[src/rtl/patgen_pkg.sv]
// Shared types and constants for the trigger pattern generator and its LFSR filler.
package patgen_pkg;

  typedef enum logic [1:0] {
    IDLE = 2'd0,
    RUN  = 2'd1,
    DONE = 2'd2
  } state_e;

  localparam int DATA_W_DEF = 33;
  localparam int CNT_W_DEF  = 17;

  // Fibonacci taps 16,14,13,11 expressed as bit positions 15,13,12,10.
  localparam logic [15:0] LFSR_SEED = 16'hACE1;
  localparam logic [15:0] LFSR_TAPS = 16'hB400;

endpackage

[src/rtl/patgen_lfsr16.sv]
// 16-bit Fibonacci LFSR for pseudo-random filler words; only built when
// PATGEN_LFSR_FILL_EN is defined.
`ifdef PATGEN_LFSR_FILL_EN
module patgen_lfsr16
  import patgen_pkg::*;
(
  input  logic        clock,
  input  logic        reset_n,
  input  logic        en,
  output logic [15:0] q
);

  logic [15:0] lfsr_q, lfsr_d;

  always_comb begin
    lfsr_d = lfsr_q;
    if (en) lfsr_d = {lfsr_q[14:0], ^(lfsr_q & LFSR_TAPS)};
  end

  always_ff @(posedge clock or negedge reset_n) begin
    if (!reset_n) lfsr_q <= LFSR_SEED;
    else          lfsr_q <= lfsr_d;
  end

  assign q = lfsr_q;

endmodule
`endif

[src/rtl/trigger_pattern_gen.sv]
// Drives the trigger matcher's start level and data bus so the programmed burst lands
// OFFSET cycles after start rises. Optional LFSR filler: PATGEN_LFSR_FILL_EN.
module trigger_pattern_gen
  import patgen_pkg::*;
#(
  parameter int                DATA_W    = DATA_W_DEF,
  parameter int                CNT_W     = CNT_W_DEF,
  parameter int                OFFSET    = 1,
  parameter logic [DATA_W-1:0] PATTERN   = 4,
  parameter int                LENGTH    = 1,
  parameter logic [DATA_W-1:0] STEP      = 0,
  parameter int                RUN_LEN   = 16,
  parameter logic [DATA_W-1:0] IDLE_WORD = 0
) (
  input  logic              clock,
  input  logic              reset_n,
  input  logic              go,
  input  logic              abort,
  output logic              start_out,
  output logic [DATA_W-1:0] data_out,
  output logic              busy,
  output logic              done
);

  // Word index is one bit wider than cnt so cnt+1 at the last run cycle cannot wrap.
  localparam int               KW     = CNT_W + 1;
  localparam logic [KW-1:0]    OFF_K  = KW'(OFFSET);
  localparam logic [KW-1:0]    END_K  = KW'(OFFSET + LENGTH);
  localparam logic [CNT_W-1:0] LAST_K = CNT_W'(RUN_LEN - 1);

  state_e              state_q, state_d;
  logic [CNT_W-1:0]    cnt_q, cnt_d;
  logic                start_q, start_d;
  logic [DATA_W-1:0]   data_q, data_d;
  logic                busy_q, busy_d;
  logic                done_q, done_d;

  logic [KW-1:0]       k_nxt;
  logic                in_burst;
  logic [DATA_W-1:0]   burst_w;
  logic [DATA_W-1:0]   filler;
  logic [DATA_W-1:0]   word_nxt;

  function automatic logic [DATA_W-1:0] burst_val(input logic [KW-1:0] k);
    logic [DATA_W-1:0] idx;
    idx = DATA_W'(k - OFF_K);
    return PATTERN + idx * STEP;
  endfunction

  // Index of the word that will be on data_out after the coming edge.
  always_comb begin
    k_nxt    = (state_q == RUN) ? ({1'b0, cnt_q} + KW'(1)) : '0;
    in_burst = (k_nxt >= OFF_K) && (k_nxt < END_K);
    burst_w  = burst_val(k_nxt);
  end

`ifdef PATGEN_LFSR_FILL_EN
  logic [15:0]       lfsr_w;
  logic [DATA_W-1:0] fill_raw;
  logic [DATA_W-1:0] fill_cand;

  patgen_lfsr16 u_lfsr (
    .clock   (clock),
    .reset_n (reset_n),
    .en      (state_q == RUN),
    .q       (lfsr_w)
  );

  // Invert the filler if it would alias a burst word and cause a false match.
  always_comb begin
    fill_raw  = DATA_W'(lfsr_w);
    fill_cand = (STEP == '0) ? PATTERN : burst_w;
    filler    = (fill_raw == fill_cand) ? ~fill_raw : fill_raw;
  end
`else
  assign filler = IDLE_WORD;
`endif

  assign word_nxt = in_burst ? burst_w : filler;

  always_comb begin
    state_d = state_q;
    cnt_d   = cnt_q;
    start_d = start_q;
    data_d  = data_q;
    busy_d  = busy_q;
    done_d  = 1'b0;
    case (state_q)
      IDLE: begin
        start_d = 1'b0;
        data_d  = IDLE_WORD;
        busy_d  = 1'b0;
        if (go && !abort) begin
          state_d = RUN;
          start_d = 1'b1;
          cnt_d   = '0;
          data_d  = word_nxt;
          busy_d  = 1'b1;
        end
      end
      RUN: begin
        if (abort) begin
          state_d = IDLE;
          start_d = 1'b0;
          data_d  = IDLE_WORD;
          busy_d  = 1'b0;
          cnt_d   = '0;
        end else if (cnt_q == LAST_K) begin
          state_d = DONE;
          start_d = 1'b0;
          data_d  = IDLE_WORD;
          done_d  = 1'b1;
        end else begin
          cnt_d  = cnt_q + 1'b1;
          data_d = word_nxt;
        end
      end
      DONE: begin
        state_d = IDLE;
        start_d = 1'b0;
        data_d  = IDLE_WORD;
        busy_d  = 1'b0;
        cnt_d   = '0;
      end
      default: begin
        state_d = IDLE;
        start_d = 1'b0;
        data_d  = IDLE_WORD;
        busy_d  = 1'b0;
        cnt_d   = '0;
      end
    endcase
  end

  always_ff @(posedge clock or negedge reset_n) begin
    if (!reset_n) begin
      state_q <= IDLE;
      cnt_q   <= '0;
      start_q <= 1'b0;
      data_q  <= IDLE_WORD;
      busy_q  <= 1'b0;
      done_q  <= 1'b0;
    end else begin
      state_q <= state_d;
      cnt_q   <= cnt_d;
      start_q <= start_d;
      data_q  <= data_d;
      busy_q  <= busy_d;
      done_q  <= done_d;
    end
  end

  assign start_out = start_q;
  assign data_out  = data_q;
  assign busy      = busy_q;
  assign done      = done_q;

endmodule
[config.mk]
export PLATFORM = asap7
export DESIGN_NAME = trigger_pattern_gen
export DESIGN_NICKNAME = d
export VERILOG_FILES = /design/src/rtl/patgen_pkg.sv /design/src/rtl/patgen_lfsr16.sv /design/src/rtl/trigger_pattern_gen.sv
export SDC_FILE = /design/constraint.sdc
export NUM_CORES = 1
export LEC_CHECK = 0
export BUFFER_PORTS_ARGS = -buffer_cell BUFx2_ASAP7_75t_R
export CORE_MARGIN = 1
export CORE_UTILIZATION = 40
export CORNER = BC
export CTS_BUF_LIST = BUFx4_ASAP7_75t_R BUFx8_ASAP7_75t_R
export DETAILED_ROUTE_END_ITERATION = 10
export SETUP_SLACK_MARGIN = 15.0
export SLEW_MARGIN = 20
export SYNTH_ARGS = -nofsm -noshare
export SYNTH_HDL_FRONTEND = slang
export SYNTH_SLANG_ARGS = --single-unit
[constraint.sdc]
# times in ps, capacitances in fF
create_clock -name clock -period 540 [get_ports clock]
set_clock_uncertainty 20 [all_clocks]
set_input_delay 0 -clock clock [delete_from_list [all_inputs] [get_ports clock]]
set_output_delay 0 -clock clock [all_outputs]
set_load 1 [all_outputs]
# [Word-level counts from Yosys, hierarchy flattened]
# Cells that the tools add are included.
[word_totals] regBits=55 latchBits=0 ramBits=0 romBits=0 inputBits=4 out_inout_bits=36 wordCells=45 mem_count=0
[op_classes] n_addsub=2 n_mul=0 div=0 magnitude_cmp=2 n_eq_ne=6 shift=0 n_mux=23 n_bitwise=0 n_reduce_logical=6
[ops] operator="case mux 33 bit (2 select lines)" n=1
[ops] operator="2-to-1 mux 17 bit" n=3
[ops] operator="case mux 17 bit (2 select lines)" n=1
[ops] operator="adder 17 x 1 -> 18 bit, second input constant" n=1
[ops] operator=">= comparator 18 x 1 -> 1 bit, second input constant" n=1
[ops] operator="< comparator 18 x 2 -> 1 bit, second input constant" n=1
[ops] operator="2-to-1 mux 18 bit" n=1
[ops] operator="adder 17 x 1 -> 17 bit, second input constant" n=1
[ops] operator="== test 17 x 4 -> 1 bit, second input constant" n=1
[ops] operator="2-to-1 mux 3 bit" n=4
[ops] operator="2-to-1 mux 1 bit" n=7
[ops] operator="2-to-1 mux 2 bit" n=3
[ops] operator="!= test 2 bit, second input constant" n=2
[ops] operator="case mux 1 bit (2 select lines)" n=2
[ops] operator="case mux 2 bit (2 select lines)" n=1
[ops] operator="AND reduction 2 bit" n=2
[ops] operator="!= test 3 x 2 -> 1 bit, second input constant" n=1
[ops] operator="!= test 3 bit, second input constant" n=1
[ops] operator="== test 2 x 1 -> 1 bit, second input constant" n=1
[ops] operator="logical AND 1 bit" n=2
[ops] operator="zero test 2 bit" n=1
[ops] operator="zero test 1 bit" n=1

# [Logic depth before layout (Yosys ltp)]
# Gate-level depths: netlist of the first run.
[depth] word_depth=8 mapped_depth=7 mapped_depth_nobuf=5

# [Least setup slack after synthesis of the first run]
# OpenSTA, ideal clock, no wires.
[synth_path] kind="flip-flop to flip-flop" from="register cnt_q[0]" to="register cnt_q[16]" setup_time_ps=15.3 t_arrival_ps=203.2 t_required_ps=504.7 slack_ps=301.5 path_stages_with_launch=6 path_buffers=0 synth_period_minus_slack_ps=238.5 cell_sequence="DFFASRHQNx1 -> OR5x2 -> OR4x2 -> OR3x1 -> OR4x1 -> OAI21x1"
[synth_via] elab_chain_len=4 word_cells_on_any_way=7 classes_between="1 x add/sub; 2 x eq/ne; 3 x mux; 1 x reduce/logical"
[synth_lines] element="from (decl)" line="trigger_pattern_gen.sv:32" text="logic [CNT_W-1:0] cnt_q, cnt_d;"
[synth_lines] element="from (signal assigned)" line="trigger_pattern_gen.sv:145" text="cnt_q <= cnt_d;"
[synth_lines] element="adder 17 x 1 -> 17 bit" line="trigger_pattern_gen.sv:114" text="cnt_d = cnt_q + 1'b1;"
[synth_lines] element="2-to-1 mux 17 bit" line="trigger_pattern_gen.sv:108" text="end else if (cnt_q == LAST_K) begin"
[synth_lines] element="2-to-1 mux 17 bit" line="trigger_pattern_gen.sv:102" text="if (abort) begin"
[synth_lines] element="case mux 17 bit (2 select lines)" line="trigger_pattern_gen.sv:88" text="case (state_q)"
# Several ways; a longest one is shown, not always the timed one. The select of a mux whose other input is x is not followed.
# A chain may end at the register's enable or synchronous reset.

# [Worst setup path after layout of the first run]
# Same ends and word-level chain as after synthesis.

==> results of run 1 <==
sequential cells by signal, indices dropped and copies added, names as in the netlist:
register	flops
state_q	2
data_out	1
start_out	1
done	1
cnt_q	17
busy	1
path summary, 6_finish.rpt:
check / startpoint / endpoint / slack [ps] / depth (start not counted)
hold reg to reg: cnt_q[16] / cnt_q[16] / 22 / 1
setup / recovery: cnt_q[0] / cnt_q[16] / 288 / 5
min in group clock: abort / busy / 11 / 7
max in group asynchronous: reset_n / cnt_q[0] / 476 / 6
setup reg to reg: cnt_q[0] / cnt_q[16] / 288 / 5
hold / removal: reset_n / busy / 7 / 6
cell usage after synthesis, types with 3 or more instances:
master       number  share of area
OAI21x1           7          0.038
AOI21x1           4          0.022
NOR2x1            4          0.016
AO32x1            4          0.022
NAND2x1           4          0.016
AND4x1            7          0.033
AND3x1           11          0.044
DFFASRHQNx1      23           0.40
BUFx2            36           0.12
OR3x1             9          0.036
OR2x2             3          0.012
OA21x2            4          0.019
INVx1            26          0.052
AO21x1           20          0.081
what timing repair did:
action                                  CTS  global route
hold endpoints to repair                 40             0
hold buffers                             15             0
endpoints found under the setup margin    0             0
cells by family after synthesis:
logic type / synth area share
other cells: 0.00403
xor+xnor: 0.00740
simple gates: 0.203
flops: 0.402
compound gates: 0.210
buf+inv: 0.174
layer usage:
metal / up-vias / GRT usage / wire length, um
M2: 820 / 0.130 / 148
M6: 0 / 0 / 0
M3: 95 / 0.116 / 197
M4: 29 / 0.0150 / 31
M7: - / 0 / 0
M1: 598 / - / -
M5: 0 / 0.0279 / 24
final cells by class:
class | instances | area (um2) | share of cell area
tie cells | 55 | 2.41 | 0.0966
inverters | 26 | 1.14 | 0.0457
flip-flops and latches | 23 | 8.72 | 0.350
clock buffers | 4 | 0.408 | 0.0164
repair buffers | 22 | 1.60 | 0.0644
multi-input cells | 89 | 9.11 | 0.366
well taps | 52 | 1.52 | 0.0609
per-stage QoR:
step / util / total power [mW] / instance area (um2) / setup slack, ps / hold slack (ps)
after detailed placement: 0.457 / 0.0815 / 23.4 / 292 / -6.74
final: 0.487 / 0.120 / 24.9 / 288 / 7.50
after global placement: 0.457 / 0.0811 / 23.4 / 295 / -7.49
after floorplan: - / 0.0819 / 24.0 / 301 / -36.9
after global routing: 0.487 / 0.125 / 24.9 / 284 / 11.6
after CTS: 0.487 / 0.121 / 24.9 / 288 / 6.63
power breakdown:
| group | total (mW) | switching (mW) | internal, mW |
|---|---|---|---|
| combinational | 0.0329 | 0.0177 | 0.0152 |
| clock | 0.0369 | 0.0191 | 0.0178 |
| sequential | 0.0504 | 0.00641 | 0.0440 |
| total | 0.120 | 0.0432 | 0.0770 |
worst reg2reg max path: stages, from the launching register on:
cell,delay (ps)
DFFASRHQNx1,58
OR5x2,50
OR4x2,42
OR3x1,31
OR4x1,32
OAI21x1,7
==> flow_summary_export.csv, run 1 <==
group,metric,value,unit
drt,avgViaCountPerCell,5.69,
floorplan,die_w,9.36,um
drt,wire_per_inst,1.48,um
final_layout,mostFrequentLayoutCells,"TIELOx1, INVx1, DFFASRHQNx1, TIEHIx1, BUFx2",
critical_path,path_class,"reg2reg",
critical_path,crit_family,"simple AND/OR/NAND/NOR gates",
hold_path,hp-class,"in2async",
timing,relSlewSlack,0.690,
logic_synthesis,avgSynthCellArea,0.123,um2
cts,htree_levels,1,
global_routing,grt_max_degree,24,
global_routing,grt.overflow.total,0,
cts,cts-root-buf,"BUFx4",
timing,period_minus_slack,252,ps
floorplan,rows,26,
cts,clockBufferDepth,2,
logic_synthesis,synthCells,176,
critical_path,required,546,ps
cts,clock_latency,39,ps
timing,fmax,3.97,GHz
run,drv_cap,0,
floorplan,ios,40,
final_layout,antenna_cells,0,
timing,setup_tns,0,ps
timing,rsz0062_at_grt,"no",
timing,hold_viol_final,0,
critical_path,crit_buf_inv,0,
final_layout,finalNonFillerCells,271,
floorplan,initial_core_util,0.424,
logic_synthesis,synth-seq-cells,23,
final_layout,fill_cells,288,
placed_design,dp_hpwl,297,um
final_layout,syn2layout_area_growth,14.9,%
drt,postRouteAntennaNets,0,
final_layout,nNetsFinal,224,
logic_synthesis,synth_cell_types,25,
critical_path,slowest_delay,58,ps
global_routing,grt_pass1_vias,1469,
drt,vias,1542,
critical_path,critPathArrivalTime,258,ps
placed_design,gp_congestion,0.528,
global_routing,grt_pass1_wl,676,um
drt,dr.pass1.iters,3,
critical_path,worstSetupStartpointType,"flop",
pwr,p_per_area,4830,nW/um2
global_routing,grt.total_usage,0.0590,
cts,numCtsBuffers,3,
logic_synthesis,synth_flop_cell,"DFFASRHQNx1",
timing,maxSlewViolCount,0,
critical_path,cp-end-kind,"flop",
drt,routed_wl,401,um
floorplan,core,51.2,um2
placed_design,dpl.cell_count,252,
logic_synthesis,syn-cell-area,21.7,um2
logic_synthesis,synth_warnings,1,
timing,finalCritPeriodShare,0.467,
drt,drtIter0Drc,38,
final_layout,drive_above_1_share,0.183,
floorplan,dieArea,87.6,um2
cts,cts_tree,"done",
run_status,outcome,"complete, no violations",
floorplan,die_h,9.36,um
logic_synthesis,yosysSeqAreaShare,0.402,
critical_path,crit_chain,"OR5x2, OR4x2, OR3x1, OR4x1, OAI21x1",
cts,cts_resized,0,
timing,worst_pin_slew,99.2,ps
logic_synthesis,synth-async-reset-ratio,1.00,
timing,setup_viol,0,
final_layout,mostFrequentLayoutCell,"TIELOx1",
critical_path,cp_slowest_cell,"DFFASRHQNx1",
cts,cts.clk_slew.worst_paths,18,ps
placed_design,io_buffers,7,
cts,postCtsSetupRepairBufs,0,
critical_path,path_max_fanout,7,
cts,clock-sinks,23,
pwr,peakVddDrop,1.12,mV
drt,drc,0,
pwr,p_leak,10.6,nW
Note: power is estimated with default switching activity, not from simulation.
==> run 2: changes to the inputs <==
--- a/config.mk
+++ b/config.mk
@@ -11,6 +11,7 @@
 export CORNER = BC
 export CTS_BUF_LIST = BUFx4_ASAP7_75t_R BUFx8_ASAP7_75t_R
 export DETAILED_ROUTE_END_ITERATION = 10
+export PLACE_DENSITY = 0.66
 export SETUP_SLACK_MARGIN = 15.0
 export SLEW_MARGIN = 20
 export SYNTH_ARGS = -nofsm -noshare
==> constraint.sdc (replaced) <==
# times in ps, capacitances in fF
create_clock -name clock -period 226 [get_ports clock]
set_clock_uncertainty 20 [all_clocks]
set_input_delay 0 -clock clock [delete_from_list [all_inputs] [get_ports clock]]
set_output_delay 0 -clock clock [all_outputs]
set_load 1 [all_outputs]
==> flow_summary_export.csv, run 2 (synthesized netlist as in run 1, its figures left out) <==
group,metric,value,unit
run_status,outcome,"complete, no violations",
global_routing,grt.overflow.total,0,
timing,relSlewSlack,0.756,
global_routing,grt.total_usage,0.0660,
final_layout,drive_above_1_share,0.299,
timing,worst_pin_slew,78.0,ps
timing,fin_hold_ws,4.63,ps
final_layout,largestRegisters,"cnt_q x17, state_q x2",
pwr,p_per_area,11000,nW/um2
timing,setup_viol,0,
cts,cts-root-buf,"BUFx4",
cts,numCtsBuffers,3,
timing,maxSlewViolCount,0,
timing,fmax,4.62,GHz
timing,hold_viol_final,0,
timing,period_minus_slack,217,ps
final_layout,nNetsFinal,256,
global_routing,grt_max_degree,24,
placed_design,dpl_cell_area,25.1,um2
critical_path,crit_top_cell,"OR3x1",
final_layout,final_cell_area,28.1,um2
pwr,switching_power,117,uW
final_layout,syn2layout_area_growth,29.6,%
final_layout,fill_cells,301,
drt,dr.pass1.iters,2,
drt,wire_per_inst,1.52,um
final_layout,antenna_cells,0,
placed_design,gp_congestion,0.518,
floorplan,core,51.2,um2
floorplan,die_h,9.36,um
critical_path,r2r_setup_slack,9,ps
pwr,power.share.switching,0.378,
final_layout,largest-register,"cnt_q",
critical_path,path_class,"reg2reg",
placed_design,dpl_worst_slack,2.07,ps
critical_path,cp_slowest_cell,"DFFASRHQNx1",
floorplan,rows,26,
critical_path,r2r_start,"cnt_q[0]",
cts,cts.clk_slew.worst_paths,20,ps
pwr,internal_power,193,uW
floorplan,ios,40,
critical_path,r2r_cells,6,
placed_design,dp_hpwl,313,um
pwr,power.share.sequential,0.366,
pwr,share_comb_of_total_power,0.368,
final_layout,largest_reg_flops,17,
drt,avgViaCountPerCell,5.75,
critical_path,critPathArrivalTime,223,ps
drt,drc,0,
critical_path,crit_path_end,"cnt_q[11]",
cts,clock-sinks,23,
final_layout,mostFrequentLayoutCells,"TIELOx1, BUFx3, INVx1",
drt,postRouteAntennaNets,0,
critical_path,path_max_fanout,4,
pwr,clkPwrFrac,0.266,
run,drv_cap,0,
global_routing,grt_pass1_wl,733,um
critical_path,required,233,ps
final_layout,fin_util,0.549,
drt,drtIter0Drc,52,
timing,rsz0062_at_grt,"yes",
cts,clock_latency,41,ps
critical_path,rr_endpoint,"cnt_q[11]",
drt,routed_wl,461,um
floorplan,initial_core_util,0.424,
critical_path,worstSetupStartpointType,"flop",
timing,setup_tns,0,ps
final_layout,mostFrequentLayoutCell,"TIELOx1",
cts,cts_tree,"done",
cts,clockBufferDepth,2,
timing,finalCritPeriodShare,0.958,
floorplan,die_w,9.36,um
floorplan,dieArea,87.6,um2
critical_path,startpoint,"cnt_q[0]",
critical_path,crit_chain,"OR5x2, BUFx6f, OR3x1, OR3x1, NAND2x1, AO32x1",
pwr,p_leak,15.1,nW
timing,setup_ws,9.40,ps
global_routing,grt_pass1_vias,1640,
placed_design,io_buffers,7,
critical_path,cp-end-kind,"flop",
cts,htree_levels,1,
hold_path,hp-class,"in2async",
critical_path,slowest_delay,49,ps
drt,vias,1742,
pwr,peakVddDrop,3.12,mV
==> run 2: cell count changes in the layout (fill, tap and decap cells not counted), sizes merged <==
cell	delta
INV	+1
BUF	+30
AO31	+1
==> run 2: worst min path at each step <==
stage,startpoint,end,cells after the start
floorplan,reset_n,busy,0
finish,reset_n,done,6
detailed placement,reset_n,cnt_q[5],1
global route,reset_n,cnt_q[5],6
global placement,reset_n,done,1
CTS,reset_n,cnt_q[5],6
==> run 2: through the flow <==
| stage | std cells | power [mW] |
|---|---|---|
| CTS | 302 | 0.305 |
| finish | 303 | 0.310 |
| floorplan | 229 | 0.197 |
| global route | 303 | 0.321 |
| global placement | 271 | 0.206 |
| detailed placement | 271 | 0.206 |
==> run 2: final cells by class <==
cell class | instances | area (um2) | share of cell area
Multi-Input combinational cell | 90 | 9.48 | 0.337
Sequential cell | 23 | 8.72 | 0.310
Timing Repair Buffer | 53 | 4.48 | 0.159
Tie cell | 55 | 2.41 | 0.0856
Tap cell | 52 | 1.52 | 0.0540
Inverter | 26 | 1.14 | 0.0405
Clock buffer | 3 | 0.306 | 0.0109
Clock inverter | 1 | 0.0583 | 0.00208
==> run 2: layer usage <==
layer / global-route usage / routed length [um]
M4: 0.0230 / 49
M3: 0.133 / 228
M6: 0 / 0
M7: 0 / 0
M5: 0.0196 / 15
M2: 0.146 / 168
==> run 2: repair_timing <==
item | in CTS | in global routing
hold endpoints to repair | 46 | 0
endpoints found under the setup margin | 16 | 18
resized for setup | 4 | 4
pin swaps | 12 | 12
cloned | 3 | 0
setup buffers | 8 | 1
hold buffers | 16 | 0
==> run 2: power groups by stage <==
stage	sequential, mW	clock [mW]	combinational [mW]
final	0.113	0.0826	0.114
after global routing	0.114	0.0886	0.119
after CTS	0.113	0.0842	0.107
after detailed placement	0.118	0	0.0877
after global placement	0.118	0	0.0876
after floorplan	0.122	0	0.0755
==> run 2: critical path, delay by kind of cell, from the launching register on <==
kind / cells / cell delay (ps)
and+or+nand+nor: 4 / 100
DFF: 1 / 49
buffers and inverters: 1 / 15
AOI/OAI and AO/OA: 1 / 18
==> run 3: changes to the inputs <==
--- a/config.mk
+++ b/config.mk
@@ -5,13 +5,12 @@
 export SDC_FILE = /design/constraint.sdc
 export NUM_CORES = 1
 export LEC_CHECK = 0
+export ABC_AREA = 1
 export BUFFER_PORTS_ARGS = -buffer_cell BUFx2_ASAP7_75t_R
-export CORE_MARGIN = 1
 export CORE_UTILIZATION = 40
 export CORNER = BC
 export CTS_BUF_LIST = BUFx4_ASAP7_75t_R BUFx8_ASAP7_75t_R
 export DETAILED_ROUTE_END_ITERATION = 10
-export PLACE_DENSITY = 0.66
 export SETUP_SLACK_MARGIN = 15.0
 export SLEW_MARGIN = 20
 export SYNTH_ARGS = -nofsm -noshare
==> flow_summary_export.csv, run 3 <==
group,metric,value,unit
drt,routed_wl,527,um
final_layout,nNetsFinal,282,
floorplan,initial_core_util,0.417,
placed_design,io_buffers,7,
timing,period_minus_slack,216,ps
pwr,share_comb_of_total_power,0.299,
timing,rsz0062_at_grt,"yes",
pwr,p_per_area,8180,nW/um2
critical_path,r2r_cells,11,
pwr,p_leak,17.6,nW
logic_synthesis,synth_cell_types,30,
drt,drtIter0Drc,28,
floorplan,rows,29,
pwr,switching_power,107,uW
run,drv_cap,0,
final_layout,regArea,8.72,um2
cts,cts-root-buf,"BUFx4",
logic_synthesis,syn-cell-area,26.4,um2
final_layout,mostFrequentLayoutCell,"TIELOx1",
logic_synthesis,netlist_top_cells_count,"BUFx2, NOR2x1, INVx1, DFFASRHQNx1, NAND2x1",
drt,postRouteAntennaNets,0,
critical_path,crit_chain,"NOR2x1, NAND2x2, BUFx6f, INVx1, AOI21x1, NOR2x1, NOR2x1, NAND2x1, NOR2x1, NAND3x1, NOR2x2",
final_layout,drive_above_1_share,0.296,
run_status,outcome,"complete, no violations",
critical_path,critPathArrivalTime,226,ps
critical_path,slowest_delay,55,ps
timing,fin_hold_ws,4.75,ps
logic_synthesis,synthCells,213,
pwr,total_power,264,uW
floorplan,core,63.4,um2
critical_path,path_max_fanout,4,
final_layout,antenna_cells,0,
placed_design,dpl_cell_area,29.2,um2
critical_path,cp-end-kind,"flop",
cts,numCtsBuffers,3,
critical_path,path_class,"reg2reg",
final_layout,largest_reg_flops,17,
global_routing,grt_max_degree,24,
critical_path,crit_buf_inv,2,
final_layout,fill_cells,326,
logic_synthesis,yosys.area.top_type,"DFFASRHQNx1",
pwr,clkPwrFrac,0.326,
critical_path,crit_top_cell,"NOR2x1",
global_routing,grt_pass1_wl,819,um
final_layout,largestRegisters,"cnt_q x17, state_q x2",
final_layout,multi_input_area,13.5,um2
cts,clockBufferDepth,2,
drt,wire_per_inst,1.57,um
logic_synthesis,synth_flop_cell,"DFFASRHQNx1",
global_routing,grt.overflow.total,0,
critical_path,cp_slowest_cell,"DFFASRHQNx1",
timing,setup_viol,0,
timing,finalCritPeriodShare,0.955,
timing,setup_tns,0,ps
final_layout,mostFrequentLayoutCells,"TIELOx1, BUFx3, INVx1, NOR2x1",
floorplan,die_w,10.1,um
placed_design,gp_congestion,0.495,
global_routing,grt.total_usage,0.0639,
pwr,internal_power,157,uW
pwr,peakVddDrop,2.32,mV
logic_synthesis,yosysMostFrequentCell,"BUFx2",
cts,cts.clk_slew.worst_paths,22,ps
critical_path,crit_family,"simple AND/OR/NAND/NOR gates",
hold_path,hp-class,"in2async",
timing,maxSlewViolCount,0,
logic_synthesis,synthTopCellsByArea,"DFFASRHQNx1, BUFx2, NOR2x1",
timing,worst_pin_slew,76.5,ps
drt,drc,0,
critical_path,r2r_start,"cnt_q[5]",
global_routing,grt_pass1_vias,1712,
critical_path,rr_endpoint,"data_out[2]",
placed_design,dp_hpwl,380,um
critical_path,worstSetupStartpointType,"flop",
pwr,power.share.sequential,0.375,
final_layout,syn2layout_area_growth,21.8,%
drt,vias,1892,
logic_synthesis,yosysSeqAreaShare,0.330,
critical_path,r2r_setup_slack,10,ps
final_layout,largest-register,"cnt_q",
floorplan,ios,40,
critical_path,required,236,ps
drt,avgViaCountPerCell,5.65,
logic_synthesis,synth-seq-cells,23,
floorplan,dieArea,103,um2
pwr,power.share.switching,0.405,
cts,cts_tree,"done",
logic_synthesis,synth_warnings,1,
cts,clock-sinks,23,
floorplan,die_h,10.1,um
drt,dr.pass1.iters,2,
logic_synthesis,synth-async-reset-ratio,1.00,
timing,hold_viol_final,0,
final_layout,final_cell_area,32.2,um2
cts,htree_levels,1,
timing,relSlewSlack,0.761,
timing,fmax,4.63,GHz
cts,clock_latency,41,ps
logic_synthesis,avgSynthCellArea,0.124,um2
logic_synthesis,synth_top_area_frac,0.330,
run 3: cell type report:
| cell class | count | area share |
|---|---|---|
| repair buffers | 51 | 0.138 |
| well taps | 58 | 0.0525 |
| tie cells | 55 | 0.0747 |
| flip-flops and latches | 23 | 0.271 |
| clock inverters | 1 | 0.00181 |
| inverters | 24 | 0.0326 |
| multi-input cells | 120 | 0.420 |
| clock buffers | 3 | 0.00951 |
run 3: power by group through the flow:
stage	logic, mW	clock network (mW)	registers [mW]
after global routing	0.0831	0.0902	0.0994
final	0.0787	0.0859	0.0989
after global placement	0.0657	0	0.102
after detailed placement	0.0655	0	0.102
after CTS	0.0705	0.0867	0.0990
after floorplan	0.0651	0	0.102
run 3: worst max path at each step:
stage             start          end  slack, ps  cells past startpoint
2_1_floorplan  cnt_q[1]  data_out[2]        0.8                      9
3_3_place_gp   cnt_q[5]  data_out[2]          4                     11
3_5_place_dp   cnt_q[5]  data_out[2]          3                     11
4_1_cts        cnt_q[5]  data_out[2]         13                      9
5_1_grt        cnt_q[5]  data_out[2]          5                     11
6_report       cnt_q[5]  data_out[2]         10                     11
run 3: cells by family after synthesis:
group,count (synthesis),share of synthesized area
AOI/OAI and AO/OA,35,0.153
xor gates and xnor gates,7,0.0430
buffers and inverters,68,0.169
DFF,23,0.330
other,2,0.00331
and+or+nand+nor,78,0.303
run 3: tightest hold or removal path: stages:
cell   delay, ps
BUFx2         10
BUFx2         12
BUFx2         11
BUFx2         12
BUFx2         12
BUFx2         36
run 3: per-layer routing:
metal | global-route usage | up-vias | wire (um)
M2 | 0.152 | 1032 | 202
M7 | 0 | - | 0
M5 | 0.0156 | 0 | 17
M1 | - | 719 | -
M4 | 0.0187 | 19 | 59
M6 | 0 | 0 | 0
M3 | 0.124 | 122 | 248
run 3: per-stage QoR:
stage | worst slack, ps | cells | util
after detailed placement | 3.30 | 305 | 0.460
after CTS | 12.6 | 329 | 0.493
after floorplan | 0.769 | 266 | -
after global placement | 3.99 | 305 | 0.460
after global routing | 4.73 | 335 | 0.508
final | 10.2 | 335 | 0.508
run 3: what timing repair did:
action	4_1_cts	5_1_grt
setup endpoints to repair	2	9
hold buffers	13	0
pin swaps	5	7
setup buffers	7	4
endpoints found under the hold margin	41	0
gates cloned	0	2
gates resized for setup	2	7
